File: config.mk
export PLATFORM = ihp-sg13g2
export DESIGN_NAME = fp_mul_seq
export DESIGN_NICKNAME = d
export VERILOG_FILES = /design/src/rtl/fp_mul_seq.sv
export SDC_FILE = /design/constraint.sdc
export NUM_CORES = 1
export LEC_CHECK = 0
export BUFFER_PORTS_ARGS = -buffer_cell sg13g2_buf_2
export CAP_MARGIN = 0
export CORE_ASPECT_RATIO = 1.4
export CORE_MARGIN = 25
export CORE_UTILIZATION = 40
export CTS_CLUSTER_DIAMETER = 100
export DETAILED_ROUTE_END_ITERATION = 10
export PLACE_DENSITY = 0.63
export SLEW_MARGIN = 10
export SYNTH_ARGS = -nofsm -noshare
export SYNTH_HDL_FRONTEND = slang
export SYNTH_SLANG_ARGS = --single-unit
File: constraint.sdc
create_clock -name clk -period 5.1 [get_ports clk]
set_clock_uncertainty 0.05 [all_clocks]
set_input_delay 0 -clock clk [delete_from_list [all_inputs] [get_ports clk]]
set_output_delay 0 -clock clk [all_outputs]
set_load 0.1 [all_outputs]
File: src/rtl/fp_mul_seq.sv
// fp_mul_seq: sequential parametrised floating-point multiplier (shift-add significand, RNE rounding).
// Define FPMUL_FLAGS_EN to add the registered {invalid, overflow, underflow, inexact} flags port.
module fp_mul_seq #(
  parameter int EXP_W = 8,
  parameter int MAN_W = 23
) (
  input  logic                   clk,
  input  logic                   reset,
  input  logic                   in_valid,
  output logic                   in_ready,
  input  logic [EXP_W+MAN_W:0]   op_a,
  input  logic [EXP_W+MAN_W:0]   op_b,
  output logic                   out_valid,
  input  logic                   out_ready,
  output logic [EXP_W+MAN_W:0]   result
`ifdef FPMUL_FLAGS_EN
  ,
  output logic [3:0]             flags
`endif
);

  localparam int W      = 1 + EXP_W + MAN_W;
  localparam int SIG_W  = MAN_W + 1;
  localparam int PROD_W = 2 * SIG_W;
  localparam int E_W    = EXP_W + 2;
  localparam int CNT_W  = $clog2(SIG_W + 1);
  localparam logic signed [E_W-1:0] BIAS    = E_W'((1 << (EXP_W - 1)) - 1);
  localparam logic signed [E_W-1:0] EXP_MAX = E_W'((1 << EXP_W) - 1);
  localparam logic signed [E_W-1:0] EXP_MIN = '0;
  localparam logic [W-1:0] QNAN = {1'b0, {EXP_W{1'b1}}, 1'b1, {(MAN_W-1){1'b0}}};

  typedef enum logic [2:0] {IDLE, UNPACK, MUL, NORM, ROUND, DONE} state_t;

  state_t                 state_reg;
  logic [W-1:0]           opa_reg, opb_reg, result_reg;
  logic                   in_ready_reg, out_valid_reg, sign_reg;
  logic [SIG_W-1:0]       mcand_reg, mplier_reg;
  logic [PROD_W-1:0]      acc_reg;
  logic [CNT_W-1:0]       cnt_reg;
  logic signed [E_W-1:0]  exp_reg;
  logic [MAN_W-1:0]       frac_reg;
  logic                   guard_reg, sticky_reg;
`ifdef FPMUL_FLAGS_EN
  logic [3:0]             flags_reg;
`endif

  // Operand decode; exponent 0 covers both zero and flushed subnormals.
  logic [EXP_W-1:0] ea, eb;
  logic [MAN_W-1:0] fa, fb;
  logic a_zero, b_zero, a_inf, b_inf, a_nan, b_nan, sign_next;
  assign ea = opa_reg[W-2 -: EXP_W];
  assign eb = opb_reg[W-2 -: EXP_W];
  assign fa = opa_reg[MAN_W-1:0];
  assign fb = opb_reg[MAN_W-1:0];
  assign a_zero = (ea == '0);
  assign b_zero = (eb == '0);
  assign a_inf  = (ea == '1) && (fa == '0);
  assign b_inf  = (eb == '1) && (fb == '0);
  assign a_nan  = (ea == '1) && (fa != '0);
  assign b_nan  = (eb == '1) && (fb != '0);
  assign sign_next = opa_reg[W-1] ^ opb_reg[W-1];

  logic signed [E_W-1:0] e_sum;
  logic [PROD_W-2:0]     prod_n;
  assign e_sum  = $signed({2'b00, ea}) + $signed({2'b00, eb}) - BIAS;
  assign prod_n = acc_reg[PROD_W-1] ? acc_reg[PROD_W-2:0] : {acc_reg[PROD_W-3:0], 1'b0};

  logic                  round_inc, ovf, unf;
  logic [MAN_W:0]        frac_rnd;
  logic signed [E_W-1:0] exp_rnd;
  assign round_inc = guard_reg & (sticky_reg | frac_reg[0]);
  assign frac_rnd  = {1'b0, frac_reg} + {{MAN_W{1'b0}}, round_inc};
  assign exp_rnd   = exp_reg + $signed({{(E_W-1){1'b0}}, frac_rnd[MAN_W]});
  assign ovf       = (exp_rnd >= EXP_MAX);
  assign unf       = (exp_rnd <= EXP_MIN);

  always_ff @(posedge clk) begin
    if (reset) begin
      state_reg     <= IDLE;
      in_ready_reg  <= 1'b1;
      out_valid_reg <= 1'b0;
      result_reg    <= '0;
      opa_reg       <= '0;
      opb_reg       <= '0;
      sign_reg      <= 1'b0;
      mcand_reg     <= '0;
      mplier_reg    <= '0;
      acc_reg       <= '0;
      cnt_reg       <= '0;
      exp_reg       <= '0;
      frac_reg      <= '0;
      guard_reg     <= 1'b0;
      sticky_reg    <= 1'b0;
`ifdef FPMUL_FLAGS_EN
      flags_reg     <= '0;
`endif
    end else begin
      case (state_reg)
        IDLE: if (in_valid) begin
          opa_reg      <= op_a;
          opb_reg      <= op_b;
          in_ready_reg <= 1'b0;
          state_reg    <= UNPACK;
        end
        UNPACK: begin
          sign_reg <= sign_next;
          if (a_nan || b_nan || (a_inf && b_zero) || (b_inf && a_zero)) begin
            result_reg    <= QNAN;
`ifdef FPMUL_FLAGS_EN
            flags_reg     <= 4'b1000;
`endif
            out_valid_reg <= 1'b1;
            state_reg     <= DONE;
          end else if (a_inf || b_inf || a_zero || b_zero) begin
            result_reg    <= (a_inf || b_inf) ? {sign_next, {EXP_W{1'b1}}, {MAN_W{1'b0}}}
                                              : {sign_next, {(W-1){1'b0}}};
`ifdef FPMUL_FLAGS_EN
            flags_reg     <= 4'b0000;
`endif
            out_valid_reg <= 1'b1;
            state_reg     <= DONE;
          end else begin
            mcand_reg  <= {1'b1, fa};
            mplier_reg <= {1'b1, fb};
            acc_reg    <= '0;
            cnt_reg    <= '0;
            state_reg  <= MUL;
          end
        end
        MUL: begin
          if (mplier_reg[cnt_reg])
            acc_reg <= acc_reg + ({{SIG_W{1'b0}}, mcand_reg} << cnt_reg);
          if (cnt_reg == CNT_W'(MAN_W)) state_reg <= NORM;
          else                          cnt_reg   <= cnt_reg + 1'b1;
        end
        NORM: begin
          exp_reg    <= e_sum + $signed({{(E_W-1){1'b0}}, acc_reg[PROD_W-1]});
          frac_reg   <= prod_n[PROD_W-2 -: MAN_W];
          guard_reg  <= prod_n[PROD_W-2-MAN_W];
          sticky_reg <= |prod_n[PROD_W-3-MAN_W:0];
          state_reg  <= ROUND;
        end
        ROUND: begin
          if (ovf)      result_reg <= {sign_reg, {EXP_W{1'b1}}, {MAN_W{1'b0}}};
          else if (unf) result_reg <= {sign_reg, {(W-1){1'b0}}};
          else          result_reg <= {sign_reg, exp_rnd[EXP_W-1:0], frac_rnd[MAN_W-1:0]};
`ifdef FPMUL_FLAGS_EN
          flags_reg     <= {1'b0, ovf, unf, guard_reg | sticky_reg | ovf | unf};
`endif
          out_valid_reg <= 1'b1;
          state_reg     <= DONE;
        end
        DONE: if (out_ready) begin
          out_valid_reg <= 1'b0;
          in_ready_reg  <= 1'b1;
          state_reg     <= IDLE;
        end
        default: state_reg <= IDLE;
      endcase
    end
  end

  assign in_ready  = in_ready_reg;
  assign out_valid = out_valid_reg;
  assign result    = result_reg;
`ifdef FPMUL_FLAGS_EN
  assign flags     = flags_reg;
`endif

endmodule

==> results.cfg, run 1 <==
[run_status]
status = complete, no violations

[timing]
slew_headroom_pct = 66.4
period_needed_ns = 4.03
tightestPinTransition_ns = 0.842
setup_violations = 0
timing.fmax_mhz = 248
drv_slew = 0
period_utilisation_layout_pct = 79.0
pins_over_their_fanout_limit = 0
report.final.hold_viol_count = 0
grt_setup_unrepaired = false
finalSetupTns_ns = 0
final_critical_path_setup_slack_ns = 1.07

[global_route]
grt_antenna_before_repair = 0
grt_util_metal2_pct = 19.9
grt.total_usage_pct = 7.60
grt_pass1_wl_um = 102000
first_global_vias = 15559
global_route.usage.metal4_pct = 0.891
grt-busiest-layer = Metal2
global_route.overflow_total = 0
grt_util_metal3_pct = 10.5
pin_count_of_the_biggest_net_entering_global_routing = 9

[cts]
cts_root_buf = sg13g2_buf_16
number_of_buffers_inserted_by_post_cts_setup_repair = 0
clkSlewWorstSetupHoldPaths_ns = 0.03
number_of_buffers_on_the_longest_clock_path = 3
cts_tree = done
ctsResizeCount = 0
number_of_sinks_on_the_clock_net = 237
cts-buffers-inserted = 39
cts.hold.buffers_added = 66
insertion_delay_ns = 0.27
cts_max_level = 3

[setup_path]
required_time_of_the_worst_setup_path_ns = 5.18
worst_path_max_delay_cell = sg13g2_nor4_1
timing.reg2reg.worst_path_depth = 21
timing_worst_setup_path_type = reg2reg
worst_path_most_repeated_cell = sg13g2_a22oi_1
critical_path_arrival_ns = 4.11
r2r_end = acc_reg[40]$_SDFFE_PP0P_
cp_top_family = compound AO/OA/AOI/OAI gates
start_kind = flip-flop
reg2reg_setup_slack_ns = 1.07
critical_path.max_fanout = 8
cp_slowest_stage_delay_ns = 0.34
crit_chain = buf_1 -> buf_1 -> buf_1 -> mux4_1 -> a221oi_1 -> nor4_2 -> and2_1 -> a21oi_1 -> nand4_1 -> a22oi_1 -> a22oi_1 -> nor4_1 -> o21ai_1 -> a221oi_1 -> a21o_1 -> a22oi_1 -> nor3_1 -> nand3b_1 -> xor2_1 -> a22oi_1 -> o21ai_1
worstSetupEndpointType = flip-flop
cp.buffers_inverters = 3
regToRegStartpoint = cnt_reg[1]$_SDFFE_PP0P_

[layout]
area_delta_synth_final_pct = 12.8
fillCellCount = 4709
n_antenna_cell = 0
nets = 2608
stdcell_area_um2 = 35700
layout-drive-gt1-share_pct = 6.18
largest_register_ffs = 48

[synthesis]
yosysSeqAreaShare_pct = 36.7
synthesis.yosys.warnings = 1
syn_avg_cell_area_um2 = 14.2
synth.ff_latch_count = 237
synth.distinct_cells = 43
netlist_instances = 2231
syn-cell-area_um2 = 31600
ys_dominant_reg_cell = sg13g2_dfrbpq_1

[placed_design]
detailedPlace.worstSlack_ns = 1.18
dp.final_hpwl_um = 51800
port-buffer-count = 101
post_dp_cell_area_um2 = 32700
gp_routability_congestion = 0.515

[detailed_routing]
drt-initial-drc-count = 943
detail_route.drc_violations = 0
via_per_inst = 6.17
drtPass1Iterations = 4
final_antenna_net_count = 0
drt_wl_total_um = 64600
drt-wirelength-per-cell_um = 25.4
num_vias = 15681

[floorplan]
fp.dieArea_um2 = 110000
die_w_um = 288
effective_utilization_at_floorplan_pct = 40.6
rows = 87
ios = 102
die_y_um = 383
core_area_um2 = 78000
tap_cells = 0

[min_path]
worstHoldPathType = in2reg
worstHoldEndpoint = in_ready$_SDFFE_PP1P_
min-delay-start = in_valid
min_delay_path_depth = 4

[job]
max_cap_viol_count = 0

[power]
power.leakage_nw = 2810
power_density_nw_per_um2 = 158
max-vdd-ir-drop_uv = 3190
[worst max-delay path by stage]
| stage | start | end | depth (start not counted) |
|---|---|---|---|
| after floorplan | frac_reg[1]$_SDFFE_PP0P_ | result[12]$_SDFFE_PP0P_ | 30 |
| after global placement | cnt_reg[1]$_SDFFE_PP0P_ | acc_reg[47]$_SDFFE_PP0P_ | 19 |
| after detailed placement | cnt_reg[1]$_SDFFE_PP0P_ | acc_reg[47]$_SDFFE_PP0P_ | 19 |
| after CTS | cnt_reg[1]$_SDFFE_PP0P_ | acc_reg[40]$_SDFFE_PP0P_ | 19 |
| after global routing | cnt_reg[1]$_SDFFE_PP0P_ | acc_reg[47]$_SDFFE_PP0P_ | 21 |
| final | cnt_reg[1]$_SDFFE_PP0P_ | acc_reg[40]$_SDFFE_PP0P_ | 21 |
[per-stage QoR]
step           cells  util, %  hold slack, ns  power (mW)
4_1_cts         2542     45.8          0.0515        5.68
3_3_place_gp    2433     42.0           0.124        3.86
6_report        2542     45.8           0.100        5.65
5_1_grt         2542     45.8          0.0885        5.87
3_5_place_dp    2433     42.0           0.125        3.88
2_1_floorplan   2467        -          0.0558        3.63
[synthesized netlist by cell type, types with 2 or more instances]
cell,instances,area share [%]
sg13g2_a221oi_1,25,1.1
sg13g2_nor4_2,2,0.14
sg13g2_buf_2,34,0.97
sg13g2_nor4_1,34,1.2
sg13g2_and2_2,2,0.069
sg13g2_dfrbpq_1,237,37
sg13g2_nor2b_1,45,1.3
sg13g2_a21oi_1,236,6.8
sg13g2_nor3_1,36,1.0
sg13g2_and2_1,45,1.3
sg13g2_mux2_1,56,3.2
sg13g2_nand3_1,46,1.3
sg13g2_buf_1,243,5.6
sg13g2_and4_1,10,0.46
sg13g2_buf_4,13,0.60
sg13g2_mux4_1,50,6.0
sg13g2_or4_1,7,0.32
sg13g2_nor2_1,237,5.4
sg13g2_nand3b_1,9,0.36
sg13g2_and3_1,13,0.52
sg13g2_nand2_1,341,7.8
sg13g2_nand4_1,26,0.89
sg13g2_a22oi_1,80,2.7
sg13g2_buf_8,20,1.5
sg13g2_a21o_1,14,0.56
sg13g2_xor2_1,45,2.1
sg13g2_or3_1,8,0.32
sg13g2_inv_1,62,1.1
sg13g2_o21ai_1,141,4.0
sg13g2_buf_16,2,0.29
sg13g2_nand2b_1,26,0.75
sg13g2_or2_1,18,0.52
sg13g2_xnor2_1,57,2.6
sg13g2_nor2_2,2,0.069
[logic make-up after synthesis]
family	count (synthesis)	synth area share [%]
xor gates and xnor gates	102	4.68
buffers and inverters	375	10.0
AOI/OAI and AO/OA	497	15.3
DFF	237	36.7
other	1	0.0229
muxes	106	9.23
and+or+nand+nor	913	24.0
[worst min-delay path, cell delays in order]
cell and delay (ns):
sg13g2_buf_2 0.08, sg13g2_nand3b_1 0.14, sg13g2_nand2_1 0.09, sg13g2_nand3_1 0.04
[where the power goes]
group	internal (mW)	switching [mW]	total [mW]
sequential	2.75	0.0959	2.84
combinational	0.383	0.667	1.05
clock	1.17	0.584	1.76
total	4.30	1.35	5.65
[final cells by class]
class / instances / area (µm²) / area share [%]
inverter: 63 / 345 / 0.966
multi-input combinational: 1618 / 16900 / 47.2
clock inverter: 2 / 12.7 / 0.0356
timing repair buffer: 344 / 3280 / 9.19
tie: 237 / 1720 / 4.82
clock buffer: 41 / 1860 / 5.21
sequential: 237 / 11600 / 32.5
[cell usage in the layout, fill, tap and decap left out, types with 7 or more instances in the layout]
cell / n
sg13g2_nand2_1: 341
sg13g2_nor2_1: 237
sg13g2_dfrbpq_1: 237
sg13g2_tiehi: 237
sg13g2_a21oi_1: 236
sg13g2_buf_1: 177
sg13g2_o21ai_1: 141
sg13g2_buf_2: 101
sg13g2_a22oi_1: 80
sg13g2_dlygate4sd3_1: 66
sg13g2_inv_1: 63
sg13g2_xnor2_1: 57
sg13g2_mux2_1: 56
sg13g2_mux4_1: 50
sg13g2_nand3_1: 46
sg13g2_xor2_1: 45
sg13g2_and2_1: 45
sg13g2_nor2b_1: 45
sg13g2_buf_16: 41
sg13g2_nor3_1: 36
sg13g2_nor4_1: 34
sg13g2_nand2b_1: 26
sg13g2_nand4_1: 26
sg13g2_a221oi_1: 25
sg13g2_or2_1: 18
sg13g2_a21o_1: 14
sg13g2_and3_1: 13
sg13g2_and4_1: 10
sg13g2_nand3b_1: 9
sg13g2_or3_1: 8
sg13g2_or4_1: 7
[metal layers]
metal | up-vias | wire, µm
Metal5 | - | 10
Metal4 | 5 | 4030
Metal3 | 457 | 24700
Metal2 | 7054 | 35800
Metal1 | 8165 | -
No activity file was read; power rests on OpenSTA's default activity.
==> run 2: changes to the inputs <==
clock period = 4.2 ns   (was 5.1 ns; I/O delays follow)
==> results.cfg, run 2 (synthesis results as in run 1) <==
[cts]
cts.hold.buffers_added = 67
number_of_buffers_on_the_longest_clock_path = 3
cts_root_buf = sg13g2_buf_16
clkSlewWorstSetupHoldPaths_ns = 0.03
cts_max_level = 3
number_of_buffers_inserted_by_post_cts_setup_repair = 0
ctsResizeCount = 0
number_of_sinks_on_the_clock_net = 237
cts_tree = done
insertion_delay_ns = 0.27
cts-buffers-inserted = 39

[detailed_routing]
drt_wl_total_um = 64300
drt-wirelength-per-cell_um = 25.2
detail_route.drc_violations = 0
final_antenna_net_count = 0
via_per_inst = 6.17
num_vias = 15718
drt-initial-drc-count = 872
drtPass1Iterations = 5

[layout]
largest_register_ffs = 48
layout.cells.most_common_list = 341 x sg13g2_nand2_1, 237 x sg13g2_nor2_1, 237 x sg13g2_dfrbpq_1, 237 x sg13g2_tiehi, 236 x sg13g2_a21oi_1
fillCellCount = 4689
layout.cells.most_common = sg13g2_nand2_1
layout-drive-gt1-share_pct = 6.48
n_antenna_cell = 0
nets = 2615
area_delta_synth_final_pct = 13.0

[placed_design]
gp_routability_congestion = 0.509
dp.final_hpwl_um = 51700
port-buffer-count = 101

[power]
clock_power_share_pct = 31.3
total_power_mw = 6.88
max-vdd-ir-drop_uv = 2700
total_switching_power_mw = 1.63
p_sw_share_pct = 23.8
power.leakage_nw = 2810
power.combinational.fraction_pct = 18.5
seq_power_share_pct = 50.2
power_density_nw_per_um2 = 192
internal_power_mw = 5.24

[floorplan]
die_y_um = 383
die_w_um = 288
fp.dieArea_um2 = 110000
rows = 87
ios = 102
effective_utilization_at_floorplan_pct = 40.6
tap_cells = 0
core_area_um2 = 78000

[min_path]
worstHoldPathType = in2reg
min-delay-start = in_valid

[global_route]
global_route.overflow_total = 0
first_global_vias = 15386
grt_antenna_before_repair = 0
pin_count_of_the_biggest_net_entering_global_routing = 9
grt_pass1_wl_um = 101000
grt.total_usage_pct = 7.55

[setup_path]
required_time_of_the_worst_setup_path_ns = 4.29
worst_path_max_delay_cell = sg13g2_nor2_1
worstSetupEndpointType = flip-flop
cp_slowest_stage_delay_ns = 0.35
crit_chain = buf_1 -> nor2_1 -> buf_1 -> buf_1 -> a221oi_1 -> or4_1 -> nor4_1 -> o21ai_1 -> a21o_1 -> a21oi_1 -> o21ai_1 -> o21ai_1 -> o21ai_1 -> a22oi_1 -> or4_1 -> nand4_1 -> and2_1 -> a221oi_1 -> or3_1 -> nand3_1
timing_worst_setup_path_type = reg2reg
critical_path.max_fanout = 8
critical_path_arrival_ns = 3.91
worst_path_most_repeated_cell = sg13g2_o21ai_1
start_kind = flip-flop
regToRegStartpoint = cnt_reg[3]$_SDFFE_PP0P_
timing.critical_path.from = cnt_reg[3]$_SDFFE_PP0P_

[job]
max_cap_viol_count = 0

[timing]
grt_setup_unrepaired = false
setup_violations = 0
report.final.hold_viol_count = 0
drv_slew = 0
pins_over_their_fanout_limit = 0
period_utilisation_layout_pct = 90.9
timing.fmax_mhz = 262
finalSetupTns_ns = 0
tightestPinTransition_ns = 0.814
slew_headroom_pct = 67.5
period_needed_ns = 3.82

[run_status]
status = complete, no violations
run 2: cell types whose count changed in the layout (fill, tap and decap cells not counted):
cell,before,now
sg13g2_dlygate4sd3_1,66,67
sg13g2_inv_1,63,62
sg13g2_buf_8,0,1
sg13g2_inv_2,2,1
sg13g2_buf_1,177,175
sg13g2_buf_2,101,109
run 2: power groups by stage:
stage / Clock, mW / Sequential (mW) / Combinational, mW
2_1_floorplan: 0 / 3.54 / 0.860
3_3_place_gp: 0 / 3.48 / 1.21
3_5_place_dp: 0 / 3.48 / 1.23
4_1_cts: 2.19 / 3.46 / 1.28
5_1_grt: 2.27 / 3.48 / 1.41
6_report: 2.15 / 3.45 / 1.27
run 2: metrics by stage:
| stage | utilization, % | cell area (µm²) | std cells | hold WS, ns | setup slack [ns] |
|---|---|---|---|---|---|
| 3_3_place_gp | 42.0 | 32800 | 2439 | 0.123 | 0.559 |
| 2_1_floorplan | - | 33400 | 2467 | 0.0558 | 0.546 |
| 6_report | 45.9 | 35800 | 2548 | 0.0902 | 0.381 |
| 5_1_grt | 45.9 | 35800 | 2548 | 0.0859 | 0.102 |
| 3_5_place_dp | 42.0 | 32800 | 2439 | 0.125 | 0.442 |
| 4_1_cts | 45.9 | 35800 | 2548 | 0.0453 | 0.420 |
run 2: layer usage:
metal | routed length, µm | share of wire (%) | track usage (%)
Metal4 | 3760 | 5.8 | 0.331
Metal2 | 36000 | 56 | 20.4
Metal3 | 24500 | 38 | 10.4
Metal5 | 35 | 0.054 | 0
run 2: final timing paths:
check                                                  to  slack (ns)  depth (start not counted)
worst min-delay path            state_reg[1]$_SDFFE_PP0P_        0.09                          5
worst max register to register   acc_reg[47]$_SDFFE_PP0P_        0.38                         20
worst max-delay path             acc_reg[47]$_SDFFE_PP0P_        0.38                         20
worst min register to register     result[1]$_SDFFE_PP0P_        0.23                          2
run 2: worst max-delay path, delay by kind of cell (launching register included):
family / cells / cell delay (ns)
AOI/OAI and AO/OA: 9 / 1.43
buffers and inverters: 3 / 0.60
DFF: 1 / 0.23
and+or+nand+nor: 8 / 1.36
run 2: cell type report:
| class | instances | area, µm² | area share, % |
|---|---|---|---|
| Multi-Input combinational cell | 1618 | 16900 | 47.1 |
| Clock buffer | 42 | 1880 | 5.27 |
| Tie cell | 237 | 1720 | 4.81 |
| Sequential cell | 237 | 11600 | 32.5 |
| Timing Repair Buffer | 351 | 3350 | 9.37 |
| Inverter | 63 | 345 | 0.964 |
==> run 3: changes to the inputs <==
BUFFER_PORTS_ARGS = -buffer_cell sg13g2_buf_4   (was -buffer_cell sg13g2_buf_2)
==> results.cfg, run 3 (synthesis results as in run 1) <==
[cts]
cts_tree = done
ctsResizeCount = 0
cts_root_buf = sg13g2_buf_16
insertion_delay_ns = 0.26
cts-buffers-inserted = 39
number_of_buffers_on_the_longest_clock_path = 3
number_of_sinks_on_the_clock_net = 237
clkSlewWorstSetupHoldPaths_ns = 0.02
cts_max_level = 3

[layout]
n_antenna_cell = 0
fillCellCount = 4676
layout.cells.most_common = sg13g2_nand2_1
layout-drive-gt1-share_pct = 6.28
area_delta_synth_final_pct = 14.7
largest_register_ffs = 48
nets = 2613
stdcell_area_um2 = 36300
layout.cells.most_common_list = 341 x sg13g2_nand2_1, 237 x sg13g2_nor2_1, 237 x sg13g2_dfrbpq_1, 237 x sg13g2_tiehi, 236 x sg13g2_a21oi_1

[detailed_routing]
detail_route.drc_violations = 0
num_vias = 15743
drt_wl_total_um = 64200
drt-initial-drc-count = 817
via_per_inst = 6.18
final_antenna_net_count = 0
drt-wirelength-per-cell_um = 25.2
drtPass1Iterations = 7

[floorplan]
die_w_um = 288
die_y_um = 383
rows = 87
fp.dieArea_um2 = 110000
tap_cells = 0
core_area_um2 = 78000
ios = 102
effective_utilization_at_floorplan_pct = 40.6

[setup_path]
crit_chain = buf_1 -> buf_1 -> buf_1 -> buf_1 -> mux2_1 -> a21oi_1 -> nor2_1 -> nor2_1 -> nand4_1 -> nor4_2 -> nand3_1 -> a22oi_1 -> nor2_1 -> o21ai_1 -> nand4_1 -> a21oi_1 -> a221oi_1 -> o21ai_1 -> nand3_1
start_kind = flip-flop
timing.reg2reg.worst_path_depth = 19
worst_path_most_repeated_cell = sg13g2_buf_1
reg2reg_setup_slack_ns = 0.28
timing.critical_path.from = cnt_reg[2]$_SDFFE_PP0P_
timing_worst_setup_path_type = reg2reg
worstSetupEndpoint = acc_reg[47]$_SDFFE_PP0P_
regToRegStartpoint = cnt_reg[2]$_SDFFE_PP0P_
critical_path_arrival_ns = 4.01
r2r_end = acc_reg[47]$_SDFFE_PP0P_
cp_slowest_stage_delay_ns = 0.34
critical_path.max_fanout = 7
worst_path_max_delay_cell = sg13g2_a21oi_1
worstSetupEndpointType = flip-flop
required_time_of_the_worst_setup_path_ns = 4.29

[timing]
setup_violations = 0
finalSetupTns_ns = 0
drv_slew = 0
pins_over_their_fanout_limit = 0
period_needed_ns = 3.92
timing.fmax_mhz = 255
slew_headroom_pct = 68.0
report.final.hold_viol_count = 0
tightestPinTransition_ns = 0.801
grt_setup_unrepaired = false
period_utilisation_layout_pct = 93.3

[placed_design]
dp.final_hpwl_um = 51900
gp_routability_congestion = 0.522
post_dp_cell_area_um2 = 33300
port-buffer-count = 101

[global_route]
first_global_vias = 15471
grt_pass1_wl_um = 101000
pin_count_of_the_biggest_net_entering_global_routing = 9
global_route.overflow_total = 0
grt.total_usage_pct = 7.54
grt_antenna_before_repair = 0

[run_status]
status = complete, no violations

[power]
max-vdd-ir-drop_uv = 4880
power_density_nw_per_um2 = 190
power.leakage_nw = 2780

[min_path]
worstHoldPathType = in2reg

[job]
max_cap_viol_count = 0
run 3: cell count changes in the layout (fill, tap and decap cells not counted):
cell and delta:
sg13g2_dlygate4sd3_1 -1, sg13g2_buf_4 +102, sg13g2_buf_2 -108, sg13g2_inv_2 +1, sg13g2_inv_1 +1, sg13g2_buf_1 +4
run 3: worst min path at each step:
stage	start	endpoint	depth (start not counted)
floorplan	op_a[0]	opa_reg[0]$_SDFFE_PP0P_	2
CTS	in_valid	state_reg[1]$_SDFFE_PP0P_	5
global placement	reset	result[25]$_SDFFE_PP0P_	2
detailed placement	op_b[24]	opb_reg[24]$_SDFFE_PP0P_	3
global route	in_valid	state_reg[1]$_SDFFE_PP0P_	5
finish	in_valid	state_reg[1]$_SDFFE_PP0P_	5
run 3: final cells by class:
class | instances | area (µm²) | share of cell area, %
tie | 237 | 1720 | 4.74
multi-input combinational | 1618 | 16900 | 46.4
inverter | 63 | 345 | 0.950
timing repair buffer | 349 | 3890 | 10.7
clock inverter | 2 | 12.7 | 0.0350
clock buffer | 41 | 1860 | 5.12
sequential | 237 | 11600 | 32.0
run 3: critical path, delay by kind of cell, from the launching register on:
family          cells  cell delay (ns)
compound gates      6             1.11
buf+inv             4             0.76
flops               1             0.29
mux                 1             0.21
simple gates        8             1.38
run 3: power breakdown:
| group | switching (mW) | internal [mW] | total, mW |
|---|---|---|---|
| Combinational | 0.805 | 0.494 | 1.30 |
| Clock | 0.701 | 1.42 | 2.13 |
| Sequential | 0.123 | 3.34 | 3.46 |
| Total | 1.63 | 5.25 | 6.88 |
run 3: what timing repair did:
action                     CTS  global route
setup buffers                0             2
hold endpoints to repair    78             0
setup endpoints to repair    0             2
hold buffers                66             0
run 3: stage by stage:
stage	worst slack [ns]	power [mW]	util, %	hold slack [ns]	std cells
floorplan	0.546	4.40	-	0.0558	2467
global placement	0.386	4.72	42.7	0.121	2436
detailed placement	0.271	4.74	42.7	0.124	2436
CTS	0.257	6.92	46.5	0.0222	2545
global route	0.0306	7.15	46.5	0.0633	2547
finish	0.281	6.88	46.5	0.0660	2547
run 3: metal layers:
metal	routed length, µm	global-route usage, %	vias to the layer above
Metal5	0	0	-
Metal4	3550	0.366	2
Metal3	24800	10.6	454
Metal2	35800	20.1	7104
Metal1	-	-	8183
